$ cat config.mk
export PLATFORM = asap7
export DESIGN_NAME = imm_gen_pipe
export DESIGN_NICKNAME = d
export VERILOG_FILES = /design/src/rtl/imm_pkg.sv /design/src/rtl/imm_extract.sv /design/src/rtl/imm_gen_pipe.sv
export SDC_FILE = /design/constraint.sdc
export NUM_CORES = 1
export LEC_CHECK = 0
export BUFFER_PORTS_ARGS = -buffer_cell BUFx2_ASAP7_75t_R
export CORE_ASPECT_RATIO = 1.4
export CORE_MARGIN = 1.5
export CORE_UTILIZATION = 40
export CORNER = TC
export CTS_CLUSTER_DIAMETER = 8
export CTS_CLUSTER_SIZE = 30
export DETAILED_ROUTE_END_ITERATION = 6
export PLACE_DENSITY = 0.71
export SLEW_MARGIN = 20
export SYNTH_ARGS = -nofsm -noshare
export SYNTH_HDL_FRONTEND = slang
export SYNTH_SLANG_ARGS = --single-unit
$ cat constraint.sdc
# times in ps, capacitances in fF
create_clock -name clk -period 780 [get_ports clk]
set_input_delay 78 -clock clk [delete_from_list [all_inputs] [get_ports clk]]
set_output_delay 78 -clock clk [all_outputs]
set_load 2 [all_outputs]
$ cat src/rtl/imm_pkg.sv
// Shared types and opcode constants for the registered immediate generator.
// Optional illegal-encoding check is enabled with IMM_ILLEGAL_CHK_EN.
package imm_pkg;

   typedef enum logic [2:0] {
      FMT_NONE  = 3'd0,
      FMT_I     = 3'd1,
      FMT_SHAMT = 3'd2,
      FMT_S     = 3'd3,
      FMT_B     = 3'd4,
      FMT_U     = 3'd5,
      FMT_J     = 3'd6
   } imm_fmt_t;

   localparam logic [6:0] OPC_LOAD      = 7'b0000011;
   localparam logic [6:0] OPC_OP_IMM    = 7'b0010011;
   localparam logic [6:0] OPC_OP_IMM_32 = 7'b0011011;
   localparam logic [6:0] OPC_JALR      = 7'b1100111;
   localparam logic [6:0] OPC_STORE     = 7'b0100011;
   localparam logic [6:0] OPC_BRANCH    = 7'b1100011;
   localparam logic [6:0] OPC_LUI       = 7'b0110111;
   localparam logic [6:0] OPC_AUIPC     = 7'b0010111;
   localparam logic [6:0] OPC_JAL       = 7'b1101111;

endpackage

$ cat src/rtl/imm_extract.sv
// Combinational instruction -> {imm, fmt} decoder at XLEN width.
// IMM_ILLEGAL_CHK_EN adds the illegal-encoding flag output.
module imm_extract
   import imm_pkg::*;
#(
   parameter int XLEN = 32
)
(
   input  logic [31:0]     instr,
   output logic [XLEN-1:0] imm,
   output imm_fmt_t        fmt
`ifdef IMM_ILLEGAL_CHK_EN
   ,
   output logic            illegal
`endif
);

   logic [6:0] opc;
   logic [2:0] funct3;
   logic       wide_shamt;

   assign opc        = instr[6:0];
   assign funct3     = instr[14:12];
   // Only RV64 OP-IMM shifts carry a 6-bit shamt; the W forms stay at 5 bits.
   assign wide_shamt = (XLEN == 64) && (opc == OPC_OP_IMM);

   always_comb begin
      imm = '0;
      fmt = FMT_NONE;
      case (opc)
         OPC_LOAD, OPC_JALR: begin
            fmt = FMT_I;
            imm = XLEN'($signed(instr[31:20]));
         end
         OPC_OP_IMM, OPC_OP_IMM_32: begin
            if (opc == OPC_OP_IMM || XLEN == 64) begin
               if (funct3[1:0] == 2'b01) begin
                  fmt = FMT_SHAMT;
                  imm = XLEN'({wide_shamt & instr[25], instr[24:20]});
               end else begin
                  fmt = FMT_I;
                  imm = XLEN'($signed(instr[31:20]));
               end
            end
         end
         OPC_STORE: begin
            fmt = FMT_S;
            imm = XLEN'($signed({instr[31:25], instr[11:7]}));
         end
         OPC_BRANCH: begin
            fmt = FMT_B;
            imm = XLEN'($signed({instr[31], instr[7], instr[30:25], instr[11:8], 1'b0}));
         end
         OPC_LUI, OPC_AUIPC: begin
            fmt = FMT_U;
            imm = XLEN'($signed({instr[31:12], 12'b0}));
         end
         OPC_JAL: begin
            fmt = FMT_J;
            imm = XLEN'($signed({instr[31], instr[19:12], instr[20], instr[30:21], 1'b0}));
         end
         default: begin
            fmt = FMT_NONE;
            imm = '0;
         end
      endcase
   end

`ifdef IMM_ILLEGAL_CHK_EN
   logic [6:0] shift_hi;

   always_comb begin
      // On RV32 instr[25] sits inside funct7, so a set bit already fails the compare.
      shift_hi = wide_shamt ? {instr[31:26], 1'b0} : instr[31:25];
      illegal  = (fmt == FMT_NONE);
      if (fmt == FMT_SHAMT) begin
         if (funct3[2] == 1'b0) begin
            illegal = (shift_hi != 7'b0000000);
         end else begin
            illegal = (shift_hi != 7'b0000000) && (shift_hi != 7'b0100000);
         end
      end
   end
`endif

endmodule

$ cat src/rtl/imm_gen_pipe.sv
// Registered immediate generator with a 2-entry valid/ready FIFO and flush.
// IMM_ILLEGAL_CHK_EN adds out_illegal carried with each entry.
module imm_gen_pipe
   import imm_pkg::*;
#(
   parameter int XLEN  = 32,
   parameter int TAG_W = 32
)
(
   input  logic             clk,
   input  logic             reset,
   input  logic             in_valid,
   output logic             in_ready,
   input  logic [31:0]      in_instr,
   input  logic [TAG_W-1:0] in_tag,
   input  logic             flush,
   output logic             out_valid,
   input  logic             out_ready,
   output logic [XLEN-1:0]  out_imm,
   output logic [2:0]       out_fmt,
   output logic [TAG_W-1:0] out_tag
`ifdef IMM_ILLEGAL_CHK_EN
   ,
   output logic             out_illegal
`endif
);

   typedef struct packed {
      logic [XLEN-1:0]  imm;
      imm_fmt_t         fmt;
      logic [TAG_W-1:0] tag;
`ifdef IMM_ILLEGAL_CHK_EN
      logic             illegal;
`endif
   } imm_entry_t;

   logic [XLEN-1:0] ext_imm;
   imm_fmt_t        ext_fmt;
   imm_entry_t      new_entry;
   imm_entry_t      slot_reg [2];
   imm_entry_t      head_reg, head_next;
   logic [1:0]      count_reg, count_next;
   logic            rd_ptr_reg, rd_ptr_next;
   logic            wr_ptr_reg, wr_ptr_next;
   logic [1:0]      slot_we;
   logic            push, pop;

`ifdef IMM_ILLEGAL_CHK_EN
   logic ext_illegal;

   imm_extract #(.XLEN(XLEN)) u_extract (
      .instr   (in_instr),
      .imm     (ext_imm),
      .fmt     (ext_fmt),
      .illegal (ext_illegal)
   );

   always_comb begin
      new_entry         = '0;
      new_entry.imm     = ext_imm;
      new_entry.fmt     = ext_fmt;
      new_entry.tag     = in_tag;
      new_entry.illegal = ext_illegal;
   end

   assign out_illegal = head_reg.illegal;
`else
   imm_extract #(.XLEN(XLEN)) u_extract (
      .instr (in_instr),
      .imm   (ext_imm),
      .fmt   (ext_fmt)
   );

   always_comb begin
      new_entry     = '0;
      new_entry.imm = ext_imm;
      new_entry.fmt = ext_fmt;
      new_entry.tag = in_tag;
   end
`endif

   assign in_ready  = (count_reg < 2'd2);
   assign out_valid = (count_reg != 2'd0);
   assign push      = in_valid & in_ready;
   assign pop       = out_valid & out_ready;

   generate
      for (genvar gi = 0; gi < 2; gi++) begin : g_slot_we
         assign slot_we[gi] = push & ~flush & (wr_ptr_reg == 1'(gi));
      end
   endgenerate

   // The head register preloads whatever entry will sit at rd_ptr next cycle,
   // so outputs come straight from a flop and hold their value when empty.
   always_comb begin
      count_next  = count_reg;
      rd_ptr_next = rd_ptr_reg;
      wr_ptr_next = wr_ptr_reg;
      head_next   = head_reg;
      if (flush) begin
         count_next  = 2'd0;
         rd_ptr_next = 1'b0;
         wr_ptr_next = 1'b0;
      end else begin
         if (push) wr_ptr_next = ~wr_ptr_reg;
         if (pop)  rd_ptr_next = ~rd_ptr_reg;
         count_next = count_reg + 2'(push) - 2'(pop);
         if (count_next != 2'd0) begin
            head_next = slot_we[rd_ptr_next] ? new_entry : slot_reg[rd_ptr_next];
         end
      end
   end

   always_ff @(posedge clk) begin
      if (reset) begin
         count_reg  <= 2'd0;
         rd_ptr_reg <= 1'b0;
         wr_ptr_reg <= 1'b0;
         head_reg   <= '0;
         for (int i = 0; i < 2; i++) slot_reg[i] <= '0;
      end else begin
         count_reg  <= count_next;
         rd_ptr_reg <= rd_ptr_next;
         wr_ptr_reg <= wr_ptr_next;
         head_reg   <= head_next;
         for (int i = 0; i < 2; i++) begin
            if (slot_we[i]) slot_reg[i] <= new_entry;
         end
      end
   end

   assign out_imm = head_reg.imm;
   assign out_fmt = head_reg.fmt;
   assign out_tag = head_reg.tag;

endmodule

$ cat asap7_excerpts/config.mk
# Excerpt of asap7/config.mk
# A value set with ?= is a default, which the design's own settings replace.
export DONT_USE_CELLS          = *x1p*_ASAP7* *xp*_ASAP7*
export DONT_USE_CELLS          += SDF* ICG*
export MIN_ROUTING_LAYER       ?= M2
export MIN_CLK_ROUTING_LAYER   ?= M4
export MAX_ROUTING_LAYER       ?= M7
$ cat asap7_excerpts/tech.lef
# Excerpt of asap7/lef/asap7_tech_1x_201209.lef
LAYER M2
  TYPE ROUTING ;
  DIRECTION HORIZONTAL ;
  WIDTH 0.018 ;
  PITCH 0.045 0.036 ;
END M2
LAYER M3
  TYPE ROUTING ;
  DIRECTION VERTICAL ;
  PITCH 0.036 ;
  WIDTH 0.018 ;
END M3
LAYER M4
  TYPE ROUTING ;
  DIRECTION HORIZONTAL ;
  PITCH 0.048 ;
  WIDTH 0.024 ;
END M4
LAYER M5
  TYPE ROUTING ;
  DIRECTION VERTICAL ;
  PITCH 0.048 ;
  WIDTH 0.024 ;
END M5
LAYER M6
  TYPE ROUTING ;
  DIRECTION HORIZONTAL ;
  PITCH 0.064 ;
  WIDTH 0.032 ;
END M6
LAYER M7
  TYPE ROUTING ;
  DIRECTION VERTICAL ;
  PITCH 0.064 ;
  WIDTH 0.032 ;
  TYPE ROUTING ;
  DIRECTION VERTICAL ;
END M7
# Excerpt of asap7/lef/asap7sc7p5t_28_R_1x_220121a.lef
SITE asap7sc7p5t
  CLASS CORE ;
  SIZE 0.054 BY 0.270 ;
END asap7sc7p5t
$ cat asap7_excerpts/setRC.tcl
# Excerpt of asap7/setRC.tcl
# Resistance in kohm and capacitance in fF, per um of wire. Final timing uses extracted values instead.
set_layer_rc -layer M2 -resistance 4.62311E-02 -capacitance 1.84542E-01
set_layer_rc -layer M3 -resistance 3.63251E-02 -capacitance 1.53955E-01
set_layer_rc -layer M4 -resistance 2.03083E-02 -capacitance 1.89434E-01
set_layer_rc -layer M5 -resistance 1.93005E-02 -capacitance 1.71593E-01
set_layer_rc -layer M6 -resistance 1.18619E-02 -capacitance 1.76146E-01
set_layer_rc -layer M7 -resistance 1.25311E-02 -capacitance 1.47030E-01
set_wire_rc -signal -resistance 3.23151E-02 -capacitance 1.73323E-01
set_wire_rc -clock -resistance 5.13971E-02 -capacitance 1.44549E-01
$ cat asap7_excerpts/cells.lib
/* Parts of the Liberty data used for synthesis and timing (excerpt, values as in the source). It
   holds, for a selection of cell families, the type with the most total area after synthesis (run
   1). Some cells of the worst setup path after synthesis (run 1) are included. Some of that path's
   arcs have their delay table, with only the index points near the path's slews and loads. Of an
   arc's conditions, only those that set its delay on the path are kept. Units and nominal
   conditions, the same in each file, are given once. Everything else is left out. */
/* asap7/lib/NLDM/asap7sc7p5t_AO_RVT_TT_nldm_211120.lib.gz */
library (asap7sc7p5t_AO_RVT_TT_nldm_211120) {
  delay_model : table_lookup;
  capacitive_load_unit (1,ff);
  leakage_power_unit : "1pW";
  time_unit : "1ps";
  voltage_unit : "1V";
  input_threshold_pct_fall : 50;
  input_threshold_pct_rise : 50;
  nom_temperature : 25;
  nom_voltage : 0.7;
  output_threshold_pct_fall : 50;
  output_threshold_pct_rise : 50;
  slew_lower_threshold_pct_fall : 10;
  slew_lower_threshold_pct_rise : 10;
  slew_upper_threshold_pct_fall : 90;
  slew_upper_threshold_pct_rise : 90;
  operating_conditions (PVT_0P7V_25C) {
    process : 1;
    temperature : 25;
    voltage : 0.7;
  }
  lu_table_template (delay_template_7x7_x1) {
    variable_1 : input_net_transition;
    variable_2 : total_output_net_capacitance;
  }
  cell (AO21x1_ASAP7_75t_R) {
    area : 0.08748;
    leakage_power () {
      value : 121.333;
    }
    pin (Y) {
      direction : output;
      function : "(A1 * A2) + (B)";
      timing () {
        related_pin : "B";
        timing_sense : positive_unate;
        timing_type : combinational;
        when : "(!A1 * A2)";
        cell_rise (delay_template_7x7_x1) {
          index_1 ("5, 10, 20");
          index_2 ("0.72, 1.44, 2.88");
          values ( \
            "13.7514, 16.8361, 22.6744", \
            "15.5146, 18.6053, 24.4576", \
            "18.483, 21.5831, 27.4473" \
          );
        }
      }
    }
    pin (A1) {
      direction : input;
      capacitance : 0.556025;
    }
    pin (A2) {
      direction : input;
      capacitance : 0.57002;
    }
    pin (B) {
      direction : input;
      capacitance : 0.570737;
    }
  }
}
/* asap7/lib/NLDM/asap7sc7p5t_INVBUF_RVT_TT_nldm_220122.lib.gz */
library (asap7sc7p5t_INVBUF_RVT_TT_nldm_211120) {
  lu_table_template (delay_template_7x7_x1) {
    variable_1 : input_net_transition;
    variable_2 : total_output_net_capacitance;
  }
  cell (BUFx2_ASAP7_75t_R) {
    area : 0.0729;
    pin (Y) {
      direction : output;
      function : "A";
      timing () {
        related_pin : "A";
        timing_sense : positive_unate;
        timing_type : combinational;
        cell_rise (delay_template_7x7_x1) {
          index_1 ("5, 10, 20, 40");
          index_2 ("1.44, 2.88, 5.76, 11.52, 23.04");
          values ( \
            "17.1391, 20.4947, 26.5415, 38.1179, 60.9729", \
            "18.9382, 22.2233, 28.3809, 39.8884, 62.7182", \
            "22.2077, 25.515, 31.5351, 43.0399, 65.9169", \
            "27.6291, 31.04, 37.1229, 48.6769, 71.4952" \
          );
        }
      }
    }
    pin (A) {
      direction : input;
      capacitance : 0.534279;
    }
  }
}
/* asap7/lib/NLDM/asap7sc7p5t_OA_RVT_TT_nldm_211120.lib.gz */
library (asap7sc7p5t_OA_RVT_TT_nldm_211120) {
  lu_table_template (delay_template_7x7_x1) {
    variable_1 : input_net_transition;
    variable_2 : total_output_net_capacitance;
  }
  cell (OA21x2_ASAP7_75t_R) {
    area : 0.10206;
    pin (Y) {
      direction : output;
      function : "(A1 * B) + (A2 * B)";
      timing () {
        related_pin : "B";
        timing_sense : positive_unate;
        timing_type : combinational;
        when : "(A1 * !A2)";
        cell_rise (delay_template_7x7_x1) {
          index_1 ("20, 40");
          index_2 ("1.44, 2.88");
          values ( \
            "25.2324, 28.9025", \
            "29.2952, 33.0099" \
          );
        }
      }
    }
    pin (A1) {
      direction : input;
      capacitance : 0.554684;
    }
    pin (A2) {
      direction : input;
      capacitance : 0.584891;
    }
    pin (B) {
      direction : input;
      capacitance : 0.572654;
    }
  }
  cell (OAI22x1_ASAP7_75t_R) {
    area : 0.1458;
    leakage_power () {
      value : 175.944;
    }
    pin (Y) {
      direction : output;
      function : "(!A1 * !A2) + (!B1 * !B2)";
    }
    pin (A1) {
      direction : input;
      capacitance : 1.07027;
    }
    pin (A2) {
      direction : input;
      capacitance : 1.2082;
    }
    pin (B1) {
      direction : input;
      capacitance : 0.978748;
    }
    pin (B2) {
      direction : input;
      capacitance : 1.12179;
    }
  }
}
/* asap7/lib/NLDM/asap7sc7p5t_SEQ_RVT_TT_nldm_220123.lib */
library (asap7sc7p5t_SEQ_RVT_TT_nldm_220123) {
  cell (DFFHQNx1_ASAP7_75t_R) {
    area : 0.2916;
    leakage_power () {
      value : 229.737;
    }
    pin (QN) {
      direction : output;
      function : "IQN";
    }
    pin (CLK) {
      direction : input;
      capacitance : 0.474736;
    }
    pin (D) {
      direction : input;
      capacitance : 0.558822;
    }
    ff (IQN,IQNN) {
      clocked_on : "CLK";
      next_state : "!D";
    }
  }
}
/* asap7/lib/NLDM/asap7sc7p5t_SIMPLE_RVT_TT_nldm_211120.lib.gz */
library (asap7sc7p5t_SIMPLE_RVT_TT_nldm_211120) {
  lu_table_template (delay_template_7x7_x1) {
    variable_1 : input_net_transition;
    variable_2 : total_output_net_capacitance;
  }
  cell (AND4x1_ASAP7_75t_R) {
    area : 0.10206;
    pin (Y) {
      direction : output;
      function : "(A * B * C * D)";
      timing () {
        related_pin : "C";
        timing_sense : positive_unate;
        timing_type : combinational;
        cell_rise (delay_template_7x7_x1) {
          index_1 ("20, 40");
          index_2 ("2.88, 5.76, 11.52");
          values ( \
            "43.0939, 55.3747, 78.5189", \
            "46.5106, 58.8373, 81.9957" \
          );
        }
      }
    }
    pin (A) {
      direction : input;
      capacitance : 0.59462;
    }
    pin (B) {
      direction : input;
      capacitance : 0.552521;
    }
    pin (C) {
      direction : input;
      capacitance : 0.549304;
    }
    pin (D) {
      direction : input;
      capacitance : 0.567779;
    }
  }
}
After elaboration in Yosys (flattened, before gate mapping):

Memories as Yosys holds them, arrays and structs flattened.
Index checks and enable logic that the tools add are counted.

* memories: 1
* output and inout port bits: 69
* bits in read-only memories: 0
* register bits: 71
* bits of input ports: 69
* latch bits: 0
* RAM bits: 134
* logic and storage cells: 59

Memories
* slot_reg: words 2, bits a word 67, rd ports 1, clocked after memory_dff 0, write ports 2, line imm_gen_pipe.sv:40 `imm_entry_t slot_reg [2];`

* bitwise logic cells: 10
* order comparisons: 2
* shift operators: 0
* equality and inequality tests: 10
* multiply operators: 0
* divide/modulo/power cells: 0
* muxes and demuxes: 21
* $add $sub $neg: 2
* reduce and logical (&&, ||, !) cells: 7

Operators with widths (count)
* 67-bit two-way mux: 3
* 32-bit case mux with 6 select lines: 1
* 32-bit two-way mux: 2
* 7-bit by 5-bit == test with 1-bit output, second input constant: 3
* 7-bit == test, second input constant: 3
* 3-bit case mux with 6 select lines: 1
* 7-bit by 6-bit == test with 1-bit output, second input constant: 2
* 1-bit two-way mux: 12
* 2-bit OR reduction: 4
* 7-bit by 2-bit == test with 1-bit output, second input constant: 1
* 1-bit AND: 5
* 2-bit nonzero test: 2
* 3-bit two-way mux: 1
* 1-bit NOT: 3
* 2-bit by 1-bit adder with 2-bit output: 1
* 2-bit by 1-bit == test with 1-bit output, second input constant: 1
* 1-bit by 2-bit less-than comparator with 1-bit output, second input constant: 1
* 2-bit less-than comparator, second input constant: 1
* 2-bit two-way mux: 1
* 1-bit OR: 2
* 2-bit AND reduction: 1
* 2-bit by 1-bit subtractor with 2-bit output: 1

Depth between registers and ports, before layout:

Gate-level depths: netlist (run 1).

* depth after elaboration: 8
* mapped depth: 10
* depth with buffers taken out: 7

By module:

A second synthesis (run 1) with hierarchy kept.

* cells, all modules: 1246
* area total of the unflattened synthesis: 166.008 um^2

By module, submodules not included
* imm_gen_pipe: times used 1, seq. area each 59.778 um^2, cells each 1177, area an instance 159.126 um^2
* imm_extract: times used 1, seq. area each 0.000 um^2, cells each 69, area an instance 6.882 um^2

Worst setup path before layout (run 1):

No wires, ideal clock.

* path type: input -> register
* from: in in_valid
* to: reg head_reg, in the netlist out_tag[13]
* data required time: 759.8 ps
* stages: 8
* library setup time: 20.2 ps
* path buffers: 3
* path slack: 458.0 ps
* arrival: 301.9 ps
* cell sequence: BUFx2 AND4x1 OA21x2 BUFx2 BUFx2 OA21x2 AO21x1 OA211x2

* longest elaborated chain between the ends: 6
* elaborated cells on any way between the ends: 11
* classes of those cells: add/sub (2); mux (3); bitwise (4); reduce/logical (2)

RTL lines
* start, declared: line imm_gen_pipe.sv:12 `input logic in_valid,`
* 1-bit AND (*): line imm_gen_pipe.sv:84 `assign push = in_valid & in_ready;`
* parallel branches: the longest is 5 deep, another holds 2-bit by 1-bit adder with 2-bit output
* end signal, assigned: line imm_gen_pipe.sv:125 `head_reg <= head_next;`
* end, declared: line imm_gen_pipe.sv:41 `imm_entry_t head_reg, head_next;`

Mark *: on every way between the ends. The select of a mux whose other input is x is not followed.
A chain may end at the register's enable or synchronous reset.

Worst setup path after layout (run 1):

* from: reg count_reg[1]
* to: reg head_reg, in the netlist out_fmt[2]

* longest elaborated chain between the ends: 7
* elaborated cells on any way between the ends: 17
* classes of those cells: add/sub (2); order compare (1); mux (5); bitwise (5); reduce/logical (3); memory (1)

RTL lines
* start, declared: line imm_gen_pipe.sv:42 `logic [1:0] count_reg, count_next;`
* start signal, assigned: line imm_gen_pipe.sv:122 `count_reg <= count_next;`
* parallel branches: the longest is 7 deep, another holds 2-bit less-than comparator

Parallel ways; which one is timed is not known. The select of a mux whose other input is x is not followed.

Use of the excerpt's cells after synthesis (run 1):

Cells by type
* DFFHQNx1: count 205, area of all instances 59.778 um^2
* AO21x1: count 104, area of all instances 9.098 um^2
* OAI22x1: count 56, area of all instances 8.165 um^2
* BUFx2: count 77, area of all instances 5.613 um^2
* OA21x2: count 47, area of all instances 4.797 um^2
* AND4x1: count 3, area of all instances 0.306 um^2
* types not in the excerpt (31): count 556, area of all instances 52.226 um^2
* all cells: count 1048, area of all instances 139.983 um^2

Cell delays on the worst setup path before layout (run 1):

No wires, ideal clock.

* path type: input -> register
* input arrival: 78.0 ps

Arc by arc
* BUFx2: arc A->Y, edge in and out rise->rise, input transition 0.0 ps, fanout 8, load 4.88 fF, arc delay 22.9 ps, arrival at the output 100.9 ps
* AND4x1: arc C->Y, edge in and out rise->rise, input transition 25.2 ps, fanout 5, load 3.58 fF, arc delay 47.0 ps, arrival at the output 147.9 ps
* OA21x2: arc B->Y, edge in and out rise->rise, input transition 39.1 ps, fanout 1, load 0.53 fF, arc delay 26.8 ps, arrival at the output 174.7 ps
* BUFx2: arc A->Y, edge in and out rise->rise, input transition 9.0 ps, fanout 9, load 6.19 fF, arc delay 28.9 ps, arrival at the output 203.5 ps
* BUFx2: arc A->Y, edge in and out rise->rise, input transition 30.7 ps, fanout 10, load 5.47 fF, arc delay 33.9 ps, arrival at the output 237.5 ps
* OA21x2: arc A1->Y, edge in and out rise->rise, input transition 28.0 ps, fanout 1, load 0.56 fF, arc delay 25.9 ps, arrival at the output 263.3 ps
* AO21x1: arc B->Y, edge in and out rise->rise, input transition 8.9 ps, fanout 1, load 0.52 fF, arc delay 14.2 ps, arrival at the output 277.6 ps
* OA211x2: arc A2->Y, edge in and out rise->rise, input transition 9.5 ps, fanout 1, load 0.56 fF, arc delay 24.3 ps, arrival at the output 301.9 ps

* arrival: 301.9 ps
* data required time: 759.8 ps
* path slack: 458.0 ps

==> flow_summary.yaml, run 1 <==
run_status:
  outcome: "finished clean"
clock_network:
  cts_setup_buffers: 0
  path_clk_slew_ps: 23
  htreeDepth: 1
  cts_tree: "done"
  cts_root_buf: "BUFx8"
  hold_buffers: 0
  cts_sinks: 205
  clk_latency_ps: 82
  cts.repair.resized: 0
  cts_made_buffers: 12
  clock_path_buffers: 3
setup_path:
  worstRegToRegCells: 8
  path_cells: "AND2x4, OR3x2, BUFx3, NAND2x1, BUFx3, AOI21x1, OR3x1, OA211x2"
  crit_family: "buffers and inverters"
  worst_path_max_delay_cell: "BUFx3"
  crit_buf_inv: 2
  cp-end-kind: "flop"
  crit_cells: 8
  critPathArrivalTime_ps: 567
  critPathKind: "reg -> reg"
  cp-endpoint: "out_fmt[2]"
  timing.critical_path.mode_cell: "BUFx3"
  critical_path.startpoint: "count_reg[1]"
  reg2reg_to: "out_fmt[2]"
  reg2reg_slack_ps: 283
  crit_path_max_incr_delay_ps: 88
  cp-start-kind: "flop"
  crit_required_ps: 850
  crit_fanout: 69
  regToRegStartpoint: "count_reg[1]"
sta:
  max_slew_margin_pct: 32.4
  fin_crit_ps: 497
  finalHoldViolations: 0
  fmax_mhz: 2010
  worst_pin_slew_ps: 216
  rsz0062_at_grt: "false"
  tns_ps: 0
  setup_viol: 0
  finalMaxSlewViolations: 0
  period_share_pct: 63.7
  fin_skew_ps: 9.05
synthesis:
  ys_seq_area_share_pct: 42.7
  yosys.area.top_type: "DFFHQNx1"
  synth.avg_cell_area_um2: 0.134
  ys_types: 37
  ys_ff_latch: 205
  yosys_warnings: 1
  netlist_area_um2: 140
  synth_top_area_share_pct: 42.7
  synthArstFlopShare_pct: 0
  syn_inst: 1048
  ys.flop_type: "DFFHQNx1"
  synth.area.top_cells: "DFFHQNx1 (43%), AO21x1 (6.5%), AO22x1 (6.0%)"
  syn_nets: 1117
power:
  vdd_drop_max_mv: 3.21
  leakagePower_nw: 136
  p_per_area_nw_per_um2: 4180
placed_design:
  place_inst: 1265
  routabilityCongestion: 0.539
  hpwl_mm: 2.10
  port_buffers: 137
global_routing:
  grt_pass1_wl_mm: 5.02
  grt-ovfl-total: 0
  grt_usage_pct: 7.99
  grt_max_degree: 96
  first_global_vias: 9176
layout:
  final_common_cell: "DFFHQNx1"
  nFillCells: 1656
  layout_common_cells: "DFFHQNx1 (205), INVx1 (159), BUFx2 (137), AO21x1 (103), AND3x1 (71)"
  drive_gt1_share_pct: 24.8
  num-nets-final: 1192
  fin_cells: 1291
  antenna_cells: 0
  largest_reg_flops: 134
  area_growth_pct: 10.7
routing:
  via_per_inst: 7.67
  vias: 9899
  drtPass1Iterations: 4
  drt_iter0_markers: 246
  wirelength_mm: 3.27
  drc: 0
  post_drt_wl_per_cell_um: 2.54
  antenna_left: 0
die:
  num_io_pins: 138
  start_util_pct: 40.6
  chipWidth_um: 18.8
  rows: 81
  core_area_um2: 345
  die_h_um: 25.1
  dieArea_um2: 473
min_path:
  min_path_type: "in -> reg"
  min_path_cells: 2
run:
  drv_cap: 0
## layer usage
metal	GRT usage [%]	wire [um]	vias up	share of wire (%)
M1	-	-	3822	-
M2	17.9	1220	5435	37
M7	0	0	-	0
M4	1.80	300	79	9.2
M6	0	0	2	0
M3	16.8	1630	559	50
M5	2.17	125	2	3.8
## worst register-to-register path, stage delays in order (launching register included)
cell	delay (ps)
DFFHQNx1	85
AND2x4	42
OR3x2	38
BUFx3	69
NAND2x1	69
BUFx3	88
AOI21x1	31
OR3x1	32
OA211x2	36
## logic make-up after synthesis
family | share of synthesized area [%]
flip-flops | 42.7
buffers and inverters | 10.1
AND/OR/NAND/NOR | 10.5
XOR/XNOR | 0.115
AO/OA/AOI/OAI | 36.6
## cell usage after synthesis, types with 4 or more instances
| cell | n |
|---|---|
| OR3x1 | 13 |
| OR2x2 | 7 |
| AND3x1 | 71 |
| AOI22x1 | 4 |
| OA211x2 | 34 |
| BUFx2 | 77 |
| INVx1 | 159 |
| AOI21x1 | 63 |
| OA21x2 | 47 |
| OAI21x1 | 13 |
| DFFHQNx1 | 205 |
| AO32x1 | 13 |
| AO22x1 | 64 |
| AO22x2 | 5 |
| AO21x1 | 104 |
| OAI22x1 | 56 |
| AOI221x1 | 21 |
| NOR2x1 | 10 |
| NAND2x1 | 40 |
| BUFx3 | 9 |
| AND2x2 | 6 |
## area by class of cell
class                           instances  area, um^2  area share, %
Multi-Input combinational cell        592        66.1           42.7
Sequential cell                       205        59.8           38.6
Timing Repair Buffer                  152        11.7           7.56
Inverter                              160        7.03           4.54
Tap cell                              162        4.72           3.05
Clock buffer                           14        3.94           2.54
Clock inverter                          6        1.60           1.04
## how the worst min path moves through the flow
stage               startpoint               to  slack (ps)
2_1_floorplan  slot_reg[1][33]  slot_reg[1][33]          50
3_3_place_gp   slot_reg[1][33]  slot_reg[1][33]          51
3_5_place_dp   slot_reg[1][33]  slot_reg[1][33]          52
4_1_cts             in_tag[14]  slot_reg[0][14]          18
5_1_grt             in_tag[13]  slot_reg[0][13]          13
6_report            in_tag[12]  slot_reg[0][12]          17
## where the power goes
part | leakage [nW] | internal, mW | switching [mW]
combinational | 83.2 | 0.0373 | 0.0484
clock | 7.32 | 0.114 | 0.119
sequential | 45.2 | 0.322 | 0.00628
## through the flow
step	setup WS, ps	util [%]	power [mW]	hold slack [ps]	instance area, um^2
finish	283	44.9	0.647	17.3	155
global route	277	44.9	0.662	13.3	155
CTS	297	44.7	0.648	17.7	154
detailed placement	277	43.1	0.425	51.6	148
global placement	278	43.1	0.425	51.2	148
floorplan	458	-	0.404	49.9	140
Note: power is estimated with default switching activity, not from simulation.
==> inputs of run 2 (changes only) <==
- ABC_AREA: not set -> 1
- clock period: 780 -> 490 ps (I/O delays scaled with it)
==> run 2 against run 1 <==
Combinational power increased by 110%. Worst setup slack got worse by 230 ps. Count of clock-buffer cells in the layout increased by 2. Clock skew decreased by 0.31 ps. Hold slack got worse by 11 ps. Sequential power increased by 62%. Final area increased by 19%. Largest cell class unchanged.
==> flow_summary.yaml, run 2 <==
synthesis:
  yosys.area.top_type: "DFFHQNx1"
  synth.avg_cell_area_um2: 0.122
  synthTopCellsByCount: "OAI21x1 (250), DFFHQNx1 (205), INVx1 (199)"
  ys_types: 26
  syn_inst: 1372
  synth.area.top_cells: "DFFHQNx1 (36%), OAI21x1 (17%), AOI21x1 (12%)"
  synthArstFlopShare_pct: 0
  netlist_area_um2: 167
  synth_top_area_share_pct: 35.8
  synth.most_common_cell: "OAI21x1"
  ys_seq_area_share_pct: 35.8
  syn_nets: 1441
  yosys_warnings: 1
  ys_ff_latch: 205
  ys.flop_type: "DFFHQNx1"
layout:
  final_core_util_pct: 44.6
  fin_cells: 1662
  stdcell_area_um2: 185
  largest_reg_flops: 134
  nFillCells: 2095
  seqCellArea_um2: 59.8
  area_growth_pct: 10.4
  drive_gt1_share_pct: 18.5
  num-nets-final: 1545
  final_common_cell: "OAI21x1"
  multi_input_area_um2: 88.8
  layout_common_cells: "OAI21x1 (250), DFFHQNx1 (205), INVx1 (199), BUFx2 (170), AOI21x1 (166)"
  antenna_cells: 0
routing:
  routed.top_layer: "M5"
  post_drt_wl_per_cell_um: 2.27
  drc: 0
  drt_iter0_markers: 195
  vias: 12000
  wl_m4_um: 349
  drtPass1Iterations: 4
  via_per_inst: 7.22
  antenna_left: 0
  wl_m2_mm: 1.44
  wl_m3_mm: 1.90
  wirelength_mm: 3.77
placed_design:
  routabilityCongestion: 0.546
  placed_cell_area_um2: 175
  place_inst: 1605
  hpwl_mm: 2.48
  post-place-ws_ps: 92.3
  port_buffers: 137
sta:
  finalHoldViolations: 0
  tns_ps: 0
  finalMaxSlewViolations: 0
  fin_crit_ps: 434
  rsz0062_at_grt: "false"
  max_slew_margin_pct: 37.9
  setup_viol: 0
  whs_ps: 5.89
  worst_pin_slew_ps: 199
  setup_slack_ps: 56.0
  fmax_mhz: 2300
  fin_skew_ps: 8.75
  period_share_pct: 88.6
die:
  die_h_um: 27.2
  num_io_pins: 138
  start_util_pct: 40.4
  dieArea_um2: 551
  rows: 89
  chipWidth_um: 20.3
  core_area_um2: 414
setup_path:
  critPathKind: "reg -> reg"
  worstRegToRegCells: 9
  reg2reg_to: "out_tag[21]"
  crit_path_max_incr_delay_ps: 83
  regToRegStartpoint: "count_reg[1]"
  path_cells: "NAND2x2, NOR2x1, NAND2x2, INVx1, OAI21x1, OAI21x1, BUFx6f, NAND2x1, AOI21x1"
  reg2reg_slack_ps: 56
  cp-end-kind: "flop"
  crit_required_ps: 560
  critPathArrivalTime_ps: 504
  worst_path_max_delay_cell: "DFFHQNx1"
  crit_fanout: 67
  critical_path.startpoint: "count_reg[1]"
  cp-start-kind: "flop"
clock_network:
  cts.repair.resized: 0
  path_clk_slew_ps: 23
  cts_root_buf: "BUFx8"
  cts_sinks: 205
  cts_made_buffers: 14
  cts_tree: "done"
  clock_path_buffers: 3
  hold_buffers: 33
  clk_latency_ps: 83
  htreeDepth: 1
  cts_setup_buffers: 0
run:
  drv_cap: 0
min_path:
  min_path_cells: 4
  min_to: "out_tag[1]"
  hold_start: "in_tag[1]"
  min_path_type: "in -> reg"
global_routing:
  grt_pass1_wl_mm: 5.94
  grt-ovfl-total: 0
  grt_max_degree: 72
  grt_usage_pct: 8.22
  first_global_vias: 11300
power:
  vdd_drop_max_mv: 2.53
  leakagePower_nw: 165
  power_mw: 1.14
  p_per_area_nw_per_um2: 6160
run_status:
  outcome: "finished clean"
==> run 2: cell count changes in the layout (fill, tap and decap cells not counted), sizes merged, moves of 33 or more <==
cell,previous run,this run
OAI21,13,250
AO22,69,0
NOR2,11,52
AOI21,63,166
OAI22,56,0
BUF,166,213
OA21,47,1
INV,162,204
NAND2,40,78
OA211,34,1
==> run 2: routing by layer <==
metal | GRT usage [%] | vias up
M1 | - | 4706
M2 | 18.9 | 6618
M3 | 17.5 | 604
M4 | 1.92 | 72
M5 | 1.27 | 0
M6 | 0 | 0
M7 | 0 | -
==> run 2: kinds of logic (layout without fill, tap and decap cells) <==
| kind of cell | count (synthesis) | after routing | share of synthesized area, % |
|---|---|---|---|
| flops | 205 | 205 | 35.8 |
| xor+xnor | 3 | 3 | 0.288 |
| compound gates | 549 | 549 | 36.0 |
| buf+inv | 310 | 422 | 11.1 |
| simple gates | 305 | 305 | 16.8 |
==> run 2: worst max-delay path: cells and delay by family (launching register included) <==
| kind | cells | cell delay, ps |
|---|---|---|
| compound gates | 3 | 49 |
| simple gates | 4 | 154 |
| flops | 1 | 83 |
| buf+inv | 2 | 94 |
==> run 2: area by class of cell <==
| cell class | instances | share of cell area, % |
|---|---|---|
| clock buffers | 16 | 2.41 |
| clock inverters | 8 | 1.20 |
| inverters | 201 | 4.79 |
| multi-input cells | 857 | 48.1 |
| flip-flops and latches | 205 | 32.4 |
| well taps | 178 | 2.81 |
| repair buffers | 197 | 8.29 |
==> run 2: worst max-delay path by stage <==
stage,end,slack [ps],cells after the start
after floorplan,slot_reg[1][43],186,8
after global placement,out_tag[3],98,9
after detailed placement,out_tag[7],92,9
after CTS,out_tag[21],82,9
after global routing,out_tag[21],58,9
final,out_tag[21],56,9
==> run 2: power breakdown <==
group | leakage, nW | switching [mW] | internal, mW
sequential | 45.5 | 0.0114 | 0.519
clock | 8.69 | 0.214 | 0.209
combinational | 111 | 0.122 | 0.0619
